<file path="src/rtl/pipe_stage_reg.sv">
// rtl/pipe_stage_reg.sv - pipeline stage register with stall/bubble/flush, perf counters and hold watchdog
module pipe_stage_reg #(
    parameter int DATA_W      = 32,
    parameter int STALL_W     = 6,
    parameter int STAGE       = 4,
    parameter bit ZERO_BUBBLE = 1'b1,
    parameter int CNT_W       = 16,
    parameter int HOLD_LIMIT  = 64
) (
    input  logic               clk,
    input  logic               rst,
    input  logic [STALL_W-1:0] stall,
    input  logic               flush,
    input  logic               in_valid,
    input  logic [DATA_W-1:0]  in_data,
    input  logic               cnt_clr,
    output logic               out_valid,
    output logic [DATA_W-1:0]  out_data,
    output logic [CNT_W-1:0]   bubble_cnt,
    output logic [CNT_W-1:0]   hold_cnt,
    output logic [CNT_W-1:0]   flush_cnt,
    output logic               hold_timeout
);

    // The downstream stall bit lives at STAGE+1, so the last vector slot cannot host a register.
    generate
        if (STAGE < 0 || STAGE > STALL_W - 2) begin : g_bad_stage
            $error("pipe_stage_reg: STAGE must be in 0..STALL_W-2");
        end
    endgenerate

    localparam logic [CNT_W-1:0] CNT_MAX = {CNT_W{1'b1}};

    typedef enum logic [1:0] {
        ACT_ADVANCE = 2'd0,
        ACT_BUBBLE  = 2'd1,
        ACT_HOLD    = 2'd2,
        ACT_FLUSH   = 2'd3
    } act_t;

    act_t act;

    // Only two bits of the global stall vector matter to this stage.
    logic unused_stall;
    assign unused_stall = ^stall;

    // Resolve this cycle's action in strict priority: flush, advance, bubble, hold.
    always_comb begin
        act = ACT_HOLD;
        if (flush)
            act = ACT_FLUSH;
        else if (!stall[STAGE])
            act = ACT_ADVANCE;
        else if (!stall[STAGE+1])
            act = ACT_BUBBLE;
        else
            act = ACT_HOLD;
    end

    // Payload and valid register.
    always_ff @(posedge clk or negedge rst) begin
        if (!rst) begin
            out_valid <= 1'b0;
            out_data  <= '0;
        end else begin
            case (act)
                ACT_ADVANCE: begin
                    out_valid <= in_valid;
                    out_data  <= in_data;
                end
                ACT_BUBBLE, ACT_FLUSH: begin
                    out_valid <= 1'b0;
                    if (ZERO_BUBBLE)
                        out_data <= '0;
                end
                default: ;
            endcase
        end
    end

    // Saturating performance counters; a clear wins over any increment on the same edge.
    always_ff @(posedge clk or negedge rst) begin
        if (!rst) begin
            bubble_cnt <= '0;
            hold_cnt   <= '0;
            flush_cnt  <= '0;
        end else if (cnt_clr) begin
            bubble_cnt <= '0;
            hold_cnt   <= '0;
            flush_cnt  <= '0;
        end else begin
            if (act == ACT_BUBBLE && bubble_cnt != CNT_MAX)
                bubble_cnt <= bubble_cnt + 1'b1;
            if (act == ACT_HOLD && hold_cnt != CNT_MAX)
                hold_cnt <= hold_cnt + 1'b1;
            if (act == ACT_FLUSH && flush_cnt != CNT_MAX)
                flush_cnt <= flush_cnt + 1'b1;
        end
    end

    generate
        if (HOLD_LIMIT == 0) begin : g_no_wdog
            assign hold_timeout = 1'b0;
        end else begin : g_wdog
            localparam int RUN_W = $clog2(HOLD_LIMIT + 1);
            localparam logic [RUN_W-1:0] RUN_LIM = RUN_W'(HOLD_LIMIT);

            logic [RUN_W-1:0] run;
            logic [RUN_W-1:0] run_next;
            logic             timeout_q;

            // Consecutive-hold run length, pinned at the limit, dropped by any other action.
            always_comb begin
                run_next = '0;
                if (act == ACT_HOLD)
                    run_next = (run == RUN_LIM) ? run : run + 1'b1;
            end

            // Timeout is registered from the next run value so it shows right after the limiting edge.
            always_ff @(posedge clk or negedge rst) begin
                if (!rst) begin
                    run       <= '0;
                    timeout_q <= 1'b0;
                end else begin
                    run       <= run_next;
                    timeout_q <= (run_next == RUN_LIM);
                end
            end

            assign hold_timeout = timeout_q;
        end
    endgenerate

endmodule

</file>
<file path="config.mk">
export PLATFORM = asap7
export DESIGN_NAME = pipe_stage_reg
export DESIGN_NICKNAME = d
export VERILOG_FILES = /design/src/rtl/pipe_stage_reg.sv
export SDC_FILE = /design/constraint.sdc
export NUM_CORES = 1
export LEC_CHECK = 0
export ABC_AREA = 1
export BUFFER_PORTS_ARGS = -buffer_cell BUFx2_ASAP7_75t_R
export CORE_UTILIZATION = 60
export CORNER = TC
export CTS_CLUSTER_SIZE = 20
export DETAILED_ROUTE_END_ITERATION = 10
export GPL_TIMING_DRIVEN = 0
export PLACE_DENSITY = 0.89
export SYNTH_ARGS = -nofsm -noshare
export SYNTH_HDL_FRONTEND = slang
export SYNTH_SLANG_ARGS = --single-unit
</file>
<file path="constraint.sdc">
# times in ps, capacitances in fF
create_clock -name clk -period 460 [get_ports clk]
set_input_delay 69 -clock clk [delete_from_list [all_inputs] [get_ports clk]]
set_output_delay 69 -clock clk [all_outputs]
set_load 1 [all_outputs]
</file>
# == After elaboration in Yosys (flattened, before gate mapping) ==
# Index checks and enable logic that the tools add are counted.
# totals
ff_bits,89
inputBits,43
out_inout_bits,82
elab_cells,41
# op_classes
addsub,4
n_eq_ne,8
muxes,13
n_reduce_logical,9
# ops
cell,count
2-to-1 mux 16 bit,6
case mux 32 bit (2 select lines),1
adder 16 x 1 -> 16 bit (second input constant),3
!= test 16 bit (second input constant),3
equality test 7 bit (second input constant),2
2-to-1 mux 7 bit,2
nonzero test 2 bit,4
adder 7 x 1 -> 7 bit (second input constant),1
2-to-1 mux 2 bit,3
equality test 2 bit (second input constant),2
logical AND 1 bit,3
equality test 2 x 1 -> 1 bit (second input constant),1
logical NOT 2 bit,1
case mux 1 bit (2 select lines),1
OR reduction 2 bit,1

# == Longest topological paths before layout ==
# Gate-level depths: netlist of run 1.
# logic_depth
ltp_word,7
depth_mapped,9
depth_no_buf,8

# == Worst setup path after synthesis of run 1 ==
# Ideal clock, no wire load.
# synth_timing
path_kind,register to register
from,reg flush_cnt[1]
to,reg flush_cnt[14]
setup_time_ps,28.5
t_arrival_ps,260.2
t_required_ps,431.5
setup_slack_ps,171.3
stages_incl_launch_ff,9
n_path_buf,0
synth_period_minus_slack_ps,288.7
cell_sequence,DFFASRHQNx1 -> NOR2x2 -> NAND2x2 -> NOR2x2 -> NAND2x1 -> OAI21x1 -> INVx2 -> NAND2x1 -> AOI21x1
# synth_via
elab_chain_len,3
word_cells_on_any_way,6
cone_classes,1 x add/sub; 1 x eq/ne; 2 x mux; 2 x reduce/logical
# synth_lines
item,line,rtl
"start, declared",21,"output logic [CNT_W-1:0] flush_cnt,"
"start signal, assigned",97,flush_cnt <= flush_cnt + 1'b1;
adder 16 x 1 -> 16 bit or != test 16 bit (tied branches),"97, 96",
2-to-1 mux 16 bit or logical AND 1 bit (tied branches),96,if (act == ACT_FLUSH && flush_cnt != CNT_MAX)
2-to-1 mux 16 bit or nonzero test 2 bit (tied branches),n/a,
# Several ways; a longest one is shown, not always the timed one. The select of a mux whose other input is x is not followed.
# A chain may end at the register's enable or synchronous reset.

# == Final worst setup path of run 1 ==
# layout_timing
from,reg flush_cnt[1]
to,reg flush_cnt[4]
# The elaborated chain is that of the path after synthesis.

==> run summary, run 1 <==
Status: complete, no violations
Drt via density: 6.41
Skew final: 5.54 ps
Worst vdd ir: 2560 uV
Part of the power in the clock network: 41.5%
CP Max Fanout: 8
# nets final: 820
WP data arrival: 368 ps
Worst r2r src: flush_cnt[1]
Endpoints failing hold: 0
Vias after detailed routing: 5534
Ant diodes: 0
Vias in the first global route: 5370
Pre-CTS setup slack: 142 ps
Synthesis Warnings: 1
Slew HR: 65.7%
Overflow after GRT: 0
Pins over their slew limit: 0
Register area share after synthesis: 44.7%
WL/cell: 1.75 um
Pwr dens: 3690 nW/um2
Leakage power: 0.0658 uW
Max-cap viol count: 0
Final routed DRC violation total: 0
Switch Pwr: 117 uW
Final core occ: 75.2%
Initial DRC Count: 73
Post-route clock period utilization: 69.8%
Hold WC Path Type: in -> async
# hold bufs at CTS: 0
Syn_area_per_cell: 0.135 um2
Num ports: 125
TritonRoute pass-1 iters: 2
Global-route wire length before repair: 2500 um
Syn Inst Count: 557
CTS Sinks: 89
Worst slew pin tran: 110 ps
Root Driver: BUFx4
DP Cell Count: 848
Routability cong.: 0.566
Part of the power in registers: 41.6%
Register bit total from synthesis: 89
Detail Placement HPWL: 1210 um
Fmax: 3120 MHz
Area grow syn2layout: 23.4%
Filler Cells Inserted: 641
Worst Setup SP: flush_cnt[1]
Internal Pwr Total: 226 uW
Crit start category: flip-flop
Die height: 13.2 um
RSZ-0062 raised after global routing: false
Critical path class: reg -> reg
Min Tclk post-route: 321 ps
Port Buffers: 119
TritonCTS clock tree: done
Gates resized, CTS repair: 0
# H-tree levels: 3
Die width: 13.2 um
Worst-path clk slew: 27 ps
Sw Share: 34.2%
GRT Total Usage: 10.9%
Row Count: 41
Worst skew pair latency: 66 ps
Die Area: 175 um2
Finished Layout Cells: 864
CTS Buffer Depth: 2
Post-CTS Setup Inserts: 0
Largest net degree at the start of global routing: 46
Worst Slack Setup Final: 139 ps
Most common cell after layout, fill and taps aside: BUFx2
Core area: 124 um2
Most frequent cells in the layout: BUFx2 (136), INVx1 (106), DFFASRHQNx1 (89), TIEHIx1 (89), NAND2x1 (88)
Final wirelength: 1520 um
Power share of the combinational group: 16.9%
ANT nets after route: 0
Final setup viols: 0
Cts bufs inserted: 9
Starting Density: 61.0%
Worst Path Required: 507 ps
Worst Setup End Kind: flip-flop
Hold WS: 13.6 ps
Netlist cell types: 26
Mapped Area: 75.4 um2
Share of layout cells above drive strength 1: 26.3%
Setup TNS: 0 ps
## power by group through the flow
stage / Clock (uW) / Sequential [uW] / Combinational (uW)
6_report: 142 / 143 / 58.1
5_1_grt: 150 / 143 / 61.2
4_1_cts: 143 / 143 / 57.8
3_5_place_dp: 0 / 147 / 57.6
3_3_place_gp: 0 / 147 / 54.2
2_1_floorplan: 0 / 147 / 35.0
## metrics by stage
step	cell area, um2	total power [uW]
floorplan	79.3	182
global placement	90.3	201
detailed placement	91.2	205
CTS	93.0	344
global route	93.0	354
finish	93.0	343
## final cells by class
class                           count  area (um2)  area share, %
Inverter                          109        4.83           5.19
Clock inverter                      3       0.262          0.282
Tie cell                           89        3.89           4.18
Clock buffer                       13        1.55           1.66
Sequential cell                    89        33.7           36.3
Buffer                             20        1.65           1.77
Multi-Input combinational cell    338        35.2           37.8
Timing Repair Buffer              121        9.56           10.3
Tap cell                           82        2.39           2.57
## registers in the layout, summed over array words and instances (netlist names)
signal / flops
bubble_cnt: 16
flush_cnt: 16
g_wdog.run: 7
hold_cnt: 16
hold_timeout: 1
out_data: 32
out_valid: 1
## cell usage after synthesis, drive strengths merged
library cell | count | area [um2]
AO32 | 33 | 3.85
AND2 | 18 | 1.57
OAI21 | 29 | 3.38
AND4 | 1 | 0.102
OA21 | 2 | 0.204
TIEHI | 1 | 0.0437
OR4 | 1 | 0.102
DFFASRHQN | 89 | 33.7
AO21 | 15 | 1.31
XNOR2 | 1 | 0.160
INV | 109 | 4.83
NAND2 | 92 | 8.28
NOR3 | 4 | 0.642
AND3 | 10 | 0.875
NAND3 | 13 | 2.08
BUF | 20 | 1.65
NOR2 | 76 | 7.06
OR3 | 3 | 0.262
XOR2 | 14 | 2.25
AOI21 | 26 | 3.03
## metal layers
| layer | part of all wire (%) | routed length, um | global-route usage (%) | vias to the layer above |
|---|---|---|---|---|
| M7 | 0 | 0 | 0 | - |
| M6 | 0 | 0 | 0 | 0 |
| M5 | 2.8 | 42 | 3.02 | 0 |
| M4 | 14 | 218 | 6.03 | 57 |
| M3 | 50 | 757 | 22.3 | 384 |
| M2 | 33 | 497 | 22.3 | 2993 |
| M1 | - | - | - | 2100 |
## logic make-up after synthesis
kind of cell,share of synthesized area [%]
AND/OR/NAND/NOR,27.8
buffers and inverters,8.58
AO/OA/AOI/OAI,15.6
flip-flops,44.7
XOR/XNOR,3.19
other,0.0580
## critical path: stages (launching register included)
cell	delay, ps
DFFASRHQNx1	76
NOR2x2	25
NAND2x2	20
NOR2x2	27
NAND2x1	28
OAI21x1	45
NAND2x2	47
NAND2x1	17
NAND2x1	14
## worst paths after layout
| check | cells after the start | endpoint | slack (ps) |
|---|---|---|---|
| max in group asynchronous | 3 | out_data[7] | 371 |
| setup / recovery | 8 | flush_cnt[4] | 139 |
| setup reg to reg | 8 | flush_cnt[4] | 139 |
| hold reg to reg | 1 | bubble_cnt[7] | 60 |
| hold / removal | 2 | bubble_cnt[15] | 14 |
| min in group clk | 2 | out_data[21] | 24 |
(Power assumes the default switching activity.)
==> run 2: changes to the inputs <==
--- a/config.mk
+++ b/config.mk
@@ -7,12 +7,12 @@
 export LEC_CHECK = 0
 export ABC_AREA = 1
 export BUFFER_PORTS_ARGS = -buffer_cell BUFx2_ASAP7_75t_R
-export CORE_UTILIZATION = 60
+export CORE_UTILIZATION = 56
 export CORNER = TC
 export CTS_CLUSTER_SIZE = 20
 export DETAILED_ROUTE_END_ITERATION = 10
 export GPL_TIMING_DRIVEN = 0
-export PLACE_DENSITY = 0.89
+export PLACE_DENSITY = 0.84
 export SYNTH_ARGS = -nofsm -noshare
 export SYNTH_HDL_FRONTEND = slang
 export SYNTH_SLANG_ARGS = --single-unit
==> constraint.sdc (replaced) <==
# times in ps, capacitances in fF
create_clock -name clk -period 322 [get_ports clk]
set_input_delay 48.3 -clock clk [delete_from_list [all_inputs] [get_ports clk]]
set_output_delay 48.3 -clock clk [all_outputs]
set_load 1 [all_outputs]
==> run 2 against run 1 <==
Against the previous run:
- die area grew 6.1%
- clock skew fell by 0.89 ps
- global-route usage shrank 0.35 points
- clock power grew 30%
- core utilization shrank 4.1 points
- design area increased by 0.14%
- non-clock buffer count is 6 higher
- critical path type unchanged
- critical endpoint is now hold_cnt[6]
- largest cell class unchanged
- highest routed layer unchanged
==> run summary, run 2 (same netlist as run 1, synthesis figures left out) <==
ANT nets after route: 0 (unchanged)
Worst Slack Setup Final: 12.6 ps (was 139 ps)
Initial DRC Count: 81 (was 73)
RSZ-0062 raised after global routing: false (unchanged)
TritonCTS clock tree: done (unchanged)
Part of the power in registers: 43.2% (was 41.6%)
Final wirelength: 1530 um (was 1520 um)
Top reg by flops: out_data (unchanged)
Total power: 472 uW (was 343 uW)
R2R cell count: 9 (was 8)
GRT Total Usage: 10.5% (was 10.9%)
Crit start category: flip-flop (unchanged)
Starting Density: 57.6% (was 61.0%)
TritonRoute pass-1 iters: 4 (was 2)
Skew final: 4.66 ps (was 5.54 ps)
Most frequent cells in the layout: BUFx2 (140), INVx1 (106), DFFASRHQNx1 (89), TIEHIx1 (89), NAND2x1 (88) (was BUFx2 (136), INVx1 (106), DFFASRHQNx1 (89), TIEHIx1 (89), NAND2x1 (88))
Vias in the first global route: 5383 (was 5370)
Critical path class: reg -> reg (unchanged)
Vias after detailed routing: 5530 (was 5534)
Share of layout cells above drive strength 1: 26.8% (was 26.3%)
Reg-to-reg setup timing slack: 13 ps (was 139 ps)
Worst vdd ir: 1940 uV (was 2560 uV)
M4 Track Usage GR: 5.93% (was 6.03%)
Max reg flops: 32 (unchanged)
Slowest-stage cell, CP: DFFASRHQNx1 (unchanged)
Global-route wire length before repair: 2500 um (about the same)
Final routed DRC violation total: 0 (unchanged)
Largest net degree at the start of global routing: 42 (was 46)
Detail Placement HPWL: 1220 um (was 1210 um)
Finished Layout Cells: 871 (was 864)
Core area: 131 um2 (was 124 um2)
CTS Buffer Depth: 2 (unchanged)
Drt via density: 6.35 (was 6.41)
Max-cap viol count: 0 (unchanged)
Reg2reg end: hold_cnt[6] (was flush_cnt[4])
Status: complete, no violations (unchanged)
Pre-CTS setup slack: 2.17 ps (was 142 ps)
Worst Setup SP: hold_cnt[0] (was flush_cnt[1])
Area grow syn2layout: 23.5% (was 23.4%)
Sw Share: 35.7% (was 34.2%)
M2 Use GR: 21.8% (was 22.3%)
Pwr dens: 5070 nW/um2 (was 3690 nW/um2)
Worst-path clk slew: 28 ps (was 27 ps)
Max incr delay on CP: 79 ps (was 76 ps)
Most common cell after layout, fill and taps aside: BUFx2 (unchanged)
CTS Sinks: 89 (unchanged)
Routability cong.: 0.566 (about the same)
Worst r2r src: hold_cnt[0] (was flush_cnt[1])
# H-tree levels: 3 (unchanged)
DP Cell Count: 850 (was 848)
Min Tclk post-route: 309 ps (was 321 ps)
Die width: 13.6 um (was 13.2 um)
Worst slew pin tran: 71.2 ps (was 110 ps)
Internal Pwr Total: 304 uW (was 226 uW)
Die Area: 185 um2 (was 175 um2)
# nets final: 826 (was 820)
Critical-path cell list: NOR2x2, NAND2x1, NOR2x1, AOI21x1, BUFx5, NOR2x2, BUFx6f, NAND2x1, OAI21x1 (was NOR2x2, NAND2x2, NOR2x2, NAND2x1, OAI21x1, NAND2x2, NAND2x1, NAND2x1)
M3 Track Usage GR: 21.3% (was 22.3%)
Leakage power: 0.0657 uW (was 0.0658 uW)
CP Max Fanout: 10 (was 8)
Root Driver: BUFx4 (unchanged)
Port Buffers: 119 (unchanged)
GR peak layer: M2 (unchanged)
Cts bufs inserted: 9 (unchanged)
Gates resized, CTS repair: 0 (unchanged)
Worst skew pair latency: 65 ps (was 66 ps)
Row Count: 42 (was 41)
Pins over their slew limit: 0 (unchanged)
Die height: 13.6 um (was 13.2 um)
Switch Pwr: 169 uW (was 117 uW)
WL/cell: 1.76 um (was 1.75 um)
Part of the power in the clock network: 39.0% (was 41.5%)
Hold WC Path Type: in -> reg (was in -> async)
Fmax: 3230 MHz (was 3120 MHz)
Worst Path Required: 380 ps (was 507 ps)
Setup TNS: 0 ps (unchanged)
Power share of the combinational group: 17.8% (was 16.9%)
Ant diodes: 0 (unchanged)
Overflow after GRT: 0 (unchanged)
Post-route clock period utilization: 96.1% (was 69.8%)
Final core occ: 71.1% (was 75.2%)
Worst Setup End Kind: flip-flop (unchanged)
Crit path to: hold_cnt[6] (was flush_cnt[4])
WP data arrival: 368 ps (about the same)
Final setup viols: 0 (unchanged)
Slew HR: 77.7% (was 65.7%)
Endpoints failing hold: 0 (unchanged)
Num ports: 125 (unchanged)
==> run 2: through the flow <==
step,hold WS (ps),area [um2]
2_1_floorplan,27.1,79.3
3_3_place_gp,61.0,90.4
3_5_place_dp,55.4,91.2
4_1_cts,3.10,92.9
5_1_grt,0.287,93.2
6_report,3.98,93.2
==> run 2: layout make-up <==
| class | count | area [um2] |
|---|---|---|
| plain buffers | 20 | 1.65 |
| clock buffers | 11 | 1.20 |
| clock inverters | 4 | 0.335 |
| fillers | 696 | 37.9 |
| inverters | 109 | 4.83 |
| multi-input cells | 338 | 35.2 |
| flip-flops and latches | 89 | 33.7 |
| well taps | 84 | 2.45 |
| tie cells | 89 | 3.89 |
| repair buffers | 127 | 9.91 |
==> run 2: worst min-delay path by stage <==
stage,cells past startpoint,startpoint,slack (ps),endpoint
floorplan,0,rst,27,bubble_cnt[0]
global placement,1,bubble_cnt[7],61,bubble_cnt[7]
detailed placement,1,rst,55,bubble_cnt[10]
CTS,2,in_data[11],3,out_data[11]
global route,2,in_data[20],0.3,out_data[20]
finish,2,in_data[19],4,out_data[19]
==> run 2: worst max-delay path: cells and delay by family, from the launching register on <==
kind | cells | cell delay (ps)
AO/OA/AOI/OAI | 2 | 30
flip-flops | 1 | 79
AND/OR/NAND/NOR | 5 | 124
buffers and inverters | 2 | 63
==> run 2: what timing repair did <==
action / 4_1_cts / 5_1_grt
endpoints found under the hold margin: 16 / 1
setup endpoints to repair: 0 / 14
setup buffers: 0 / 2
hold buffers: 3 / 1
==> run 2: power by group through the flow <==
stage / clock, uW / sequential (uW) / combinational [uW]
floorplan: 0 / 210 / 50.1
global placement: 0 / 210 / 77.6
detailed placement: 0 / 210 / 82.0
CTS: 185 / 204 / 83.0
global route: 195 / 204 / 88.7
finish: 184 / 204 / 83.9
==> run 2: per-layer routing <==
layer	vias up	wire, um
M1	2111	-
M2	3003	500
M3	361	761
M4	55	227
M5	0	43
M6	0	0
M7	-	0
==> run 3: changes to the inputs <==
--- a/config.mk
+++ b/config.mk
@@ -7,6 +7,7 @@
 export LEC_CHECK = 0
 export ABC_AREA = 1
 export BUFFER_PORTS_ARGS = -buffer_cell BUFx2_ASAP7_75t_R
+export CORE_MARGIN = 1.2
 export CORE_UTILIZATION = 56
 export CORNER = TC
 export CTS_CLUSTER_SIZE = 20
==> run 3 against run 2 <==
Against the previous run:
- clock skew rose by 0.10 ps
- clock-buffer cell count is 1 lower
- hold slack gained 0.54 ps
- via count is 2.5% higher
- largest cell class unchanged
==> run summary, run 3 (same netlist as run 1, synthesis figures left out) <==
Status: complete, no violations (unchanged)
Reg-to-reg setup timing slack: 11 ps (was 13 ps)
Top reg by flops: out_data (unchanged)
WP data arrival: 372 ps (was 368 ps)
Row Count: 42 (unchanged)
Most frequent cells in the layout: BUFx2 (161), INVx1 (106), DFFASRHQNx1 (89), TIEHIx1 (89), NAND2x1 (88) (was BUFx2 (140), INVx1 (106), DFFASRHQNx1 (89), TIEHIx1 (89), NAND2x1 (88))
# nets final: 849 (was 826)
Die height: 14.0 um (was 13.6 um)
Initial DRC Count: 191 (was 81)
Worst Slack Setup Final: 10.7 ps (was 12.6 ps)
Post-route clock period utilization: 96.7% (was 96.1%)
TritonCTS clock tree: done (unchanged)
ANT nets after route: 0 (unchanged)
Die width: 14.0 um (was 13.6 um)
Slew HR: 69.9% (was 77.7%)
Max-cap viol count: 0 (unchanged)
Hold path endpoint: out_data[1] (was out_data[19])
Routability cong.: 0.552 (was 0.566)
Die Area: 196 um2 (was 185 um2)
# H-tree levels: 3 (unchanged)
Cts bufs inserted: 9 (unchanged)
Crit start category: flip-flop (unchanged)
Worst r2r src: hold_cnt[0] (unchanged)
Global-route wire length before repair: 2540 um (was 2500 um)
Worst Setup End Kind: flip-flop (unchanged)
Num ports: 125 (unchanged)
Leakage power: 0.0672 uW (was 0.0657 uW)
Hold WC Path Type: in -> reg (unchanged)
Final setup viols: 0 (unchanged)
Reg2reg end: hold_cnt[9] (was hold_cnt[6])
Root Driver: BUFx4 (unchanged)
Final wirelength: 1620 um (was 1530 um)
Share of layout cells above drive strength 1: 28.9% (was 26.8%)
CTS Sinks: 89 (unchanged)
Worst Hold Depth: 2 (unchanged)
Max reg flops: 32 (unchanged)
Worst slew pin tran: 96.4 ps (was 71.2 ps)
Fmax: 3210 MHz (was 3230 MHz)
Setup TNS: 0 ps (unchanged)
R2R cell count: 9 (unchanged)
Skew final: 4.76 ps (was 4.66 ps)
Overflow after GRT: 0 (unchanged)
Endpoints failing hold: 0 (unchanged)
Pins over their slew limit: 0 (unchanged)
Vias after detailed routing: 5666 (was 5530)
Core area: 131 um2 (unchanged)
Pre-CTS setup slack: 3.56 ps (was 2.17 ps)
WL/cell: 1.81 um (was 1.76 um)
Final core occ: 72.5% (was 71.1%)
CTS Buffer Depth: 2 (unchanged)
Vias in the first global route: 5346 (was 5383)
Starting Density: 57.6% (unchanged)
Worst Path Required: 383 ps (was 380 ps)
Worst vdd ir: 2390 uV (was 1940 uV)
Worst skew pair latency: 66 ps (was 65 ps)
Final routed DRC violation total: 0 (unchanged)
Ant diodes: 0 (unchanged)
Area grow syn2layout: 25.9% (was 23.5%)
Worst-path clk slew: 27 ps (was 28 ps)
Pwr dens: 5060 nW/um2 (was 5070 nW/um2)
Gates resized, CTS repair: 0 (unchanged)
CP Max Fanout: 10 (unchanged)
Detail Placement HPWL: 1250 um (was 1220 um)
Min Tclk post-route: 311 ps (was 309 ps)
HP Start: in_data[1] (was in_data[19])
GRT Total Usage: 10.0% (was 10.5%)
Port Buffers: 119 (unchanged)
Critical path class: reg -> reg (unchanged)
Hold WS: 4.52 ps (was 3.98 ps)
TritonRoute pass-1 iters: 4 (unchanged)
Largest net degree at the start of global routing: 34 (was 42)
Drt via density: 6.34 (was 6.35)
Most common cell after layout, fill and taps aside: BUFx2 (unchanged)
Total power: 481 uW (was 472 uW)
==> run 3: cell count changes in the layout (fill, tap and decap cells not counted), sizes merged <==
cell	delta
BUF	+22
CKINVDC	+1
==> run 3: timing repair <==
item | in CTS | in global routing
hold buffers | 1 | 25
setup buffers | 0 | 3
setup endpoints to repair | 0 | 17
endpoints found under the hold margin | 23 | 25
==> run 3: how the worst max path moves through the flow <==
stage | start | endpoint | slack (ps) | cells after the start
after floorplan | flush_cnt[1] | flush_cnt[14] | 33 | 8
after global placement | flush_cnt[1] | flush_cnt[2] | 8 | 8
after detailed placement | flush_cnt[1] | flush_cnt[2] | 4 | 8
after CTS | flush_cnt[1] | flush_cnt[2] | 4 | 8
after global routing | hold_cnt[0] | hold_cnt[9] | -0.4 | 9
final | hold_cnt[0] | hold_cnt[9] | 11 | 9
==> run 3: layout make-up <==
cell class | instances | area, um2
fillers | 649 | 36.1
multi-input cells | 338 | 35.2
flip-flops and latches | 89 | 33.7
repair buffers | 150 | 11.5
inverters | 109 | 4.83
tie cells | 89 | 3.89
well taps | 84 | 2.45
plain buffers | 20 | 1.65
clock buffers | 10 | 1.09
clock inverters | 5 | 0.685
==> run 3: metal layers <==
metal | wire (um) | vias to the layer above | GRT usage, %
M1 | - | 2157 | -
M7 | 0 | - | 0
M4 | 235 | 58 | 5.41
M3 | 808 | 419 | 20.2
M2 | 525 | 3032 | 20.5
M5 | 51 | 0 | 3.26
M6 | 0 | 0 | 0
==> run 3: worst max-delay path, stage by stage (launching register included) <==
cell and delay (ps):
DFFASRHQNx1 82, NOR2x2 27, NAND2x1 28, NOR2x1 37
AOI21x1 17, BUFx5 35, NOR2x2 16, BUFx6f 28
NAND2x1 17, OAI21x1 13
==> run 3: stage by stage <==
| stage | instance area (um2) | std cells |
|---|---|---|
| floorplan | 79.3 | 645 |
| global placement | 90.4 | 848 |
| detailed placement | 91.1 | 850 |
| CTS | 92.9 | 866 |
| global route | 95.0 | 894 |
| finish | 95.0 | 894 |
==> run 3: where the power goes <==
group	internal (uW)	leakage, uW	switching [uW]	total, uW
combinational	35.5	0.0524	53.6	89.2
clock	69.7	0.00189	118	188
sequential	199	0.0129	5.05	204
total	304	0.0672	177	481
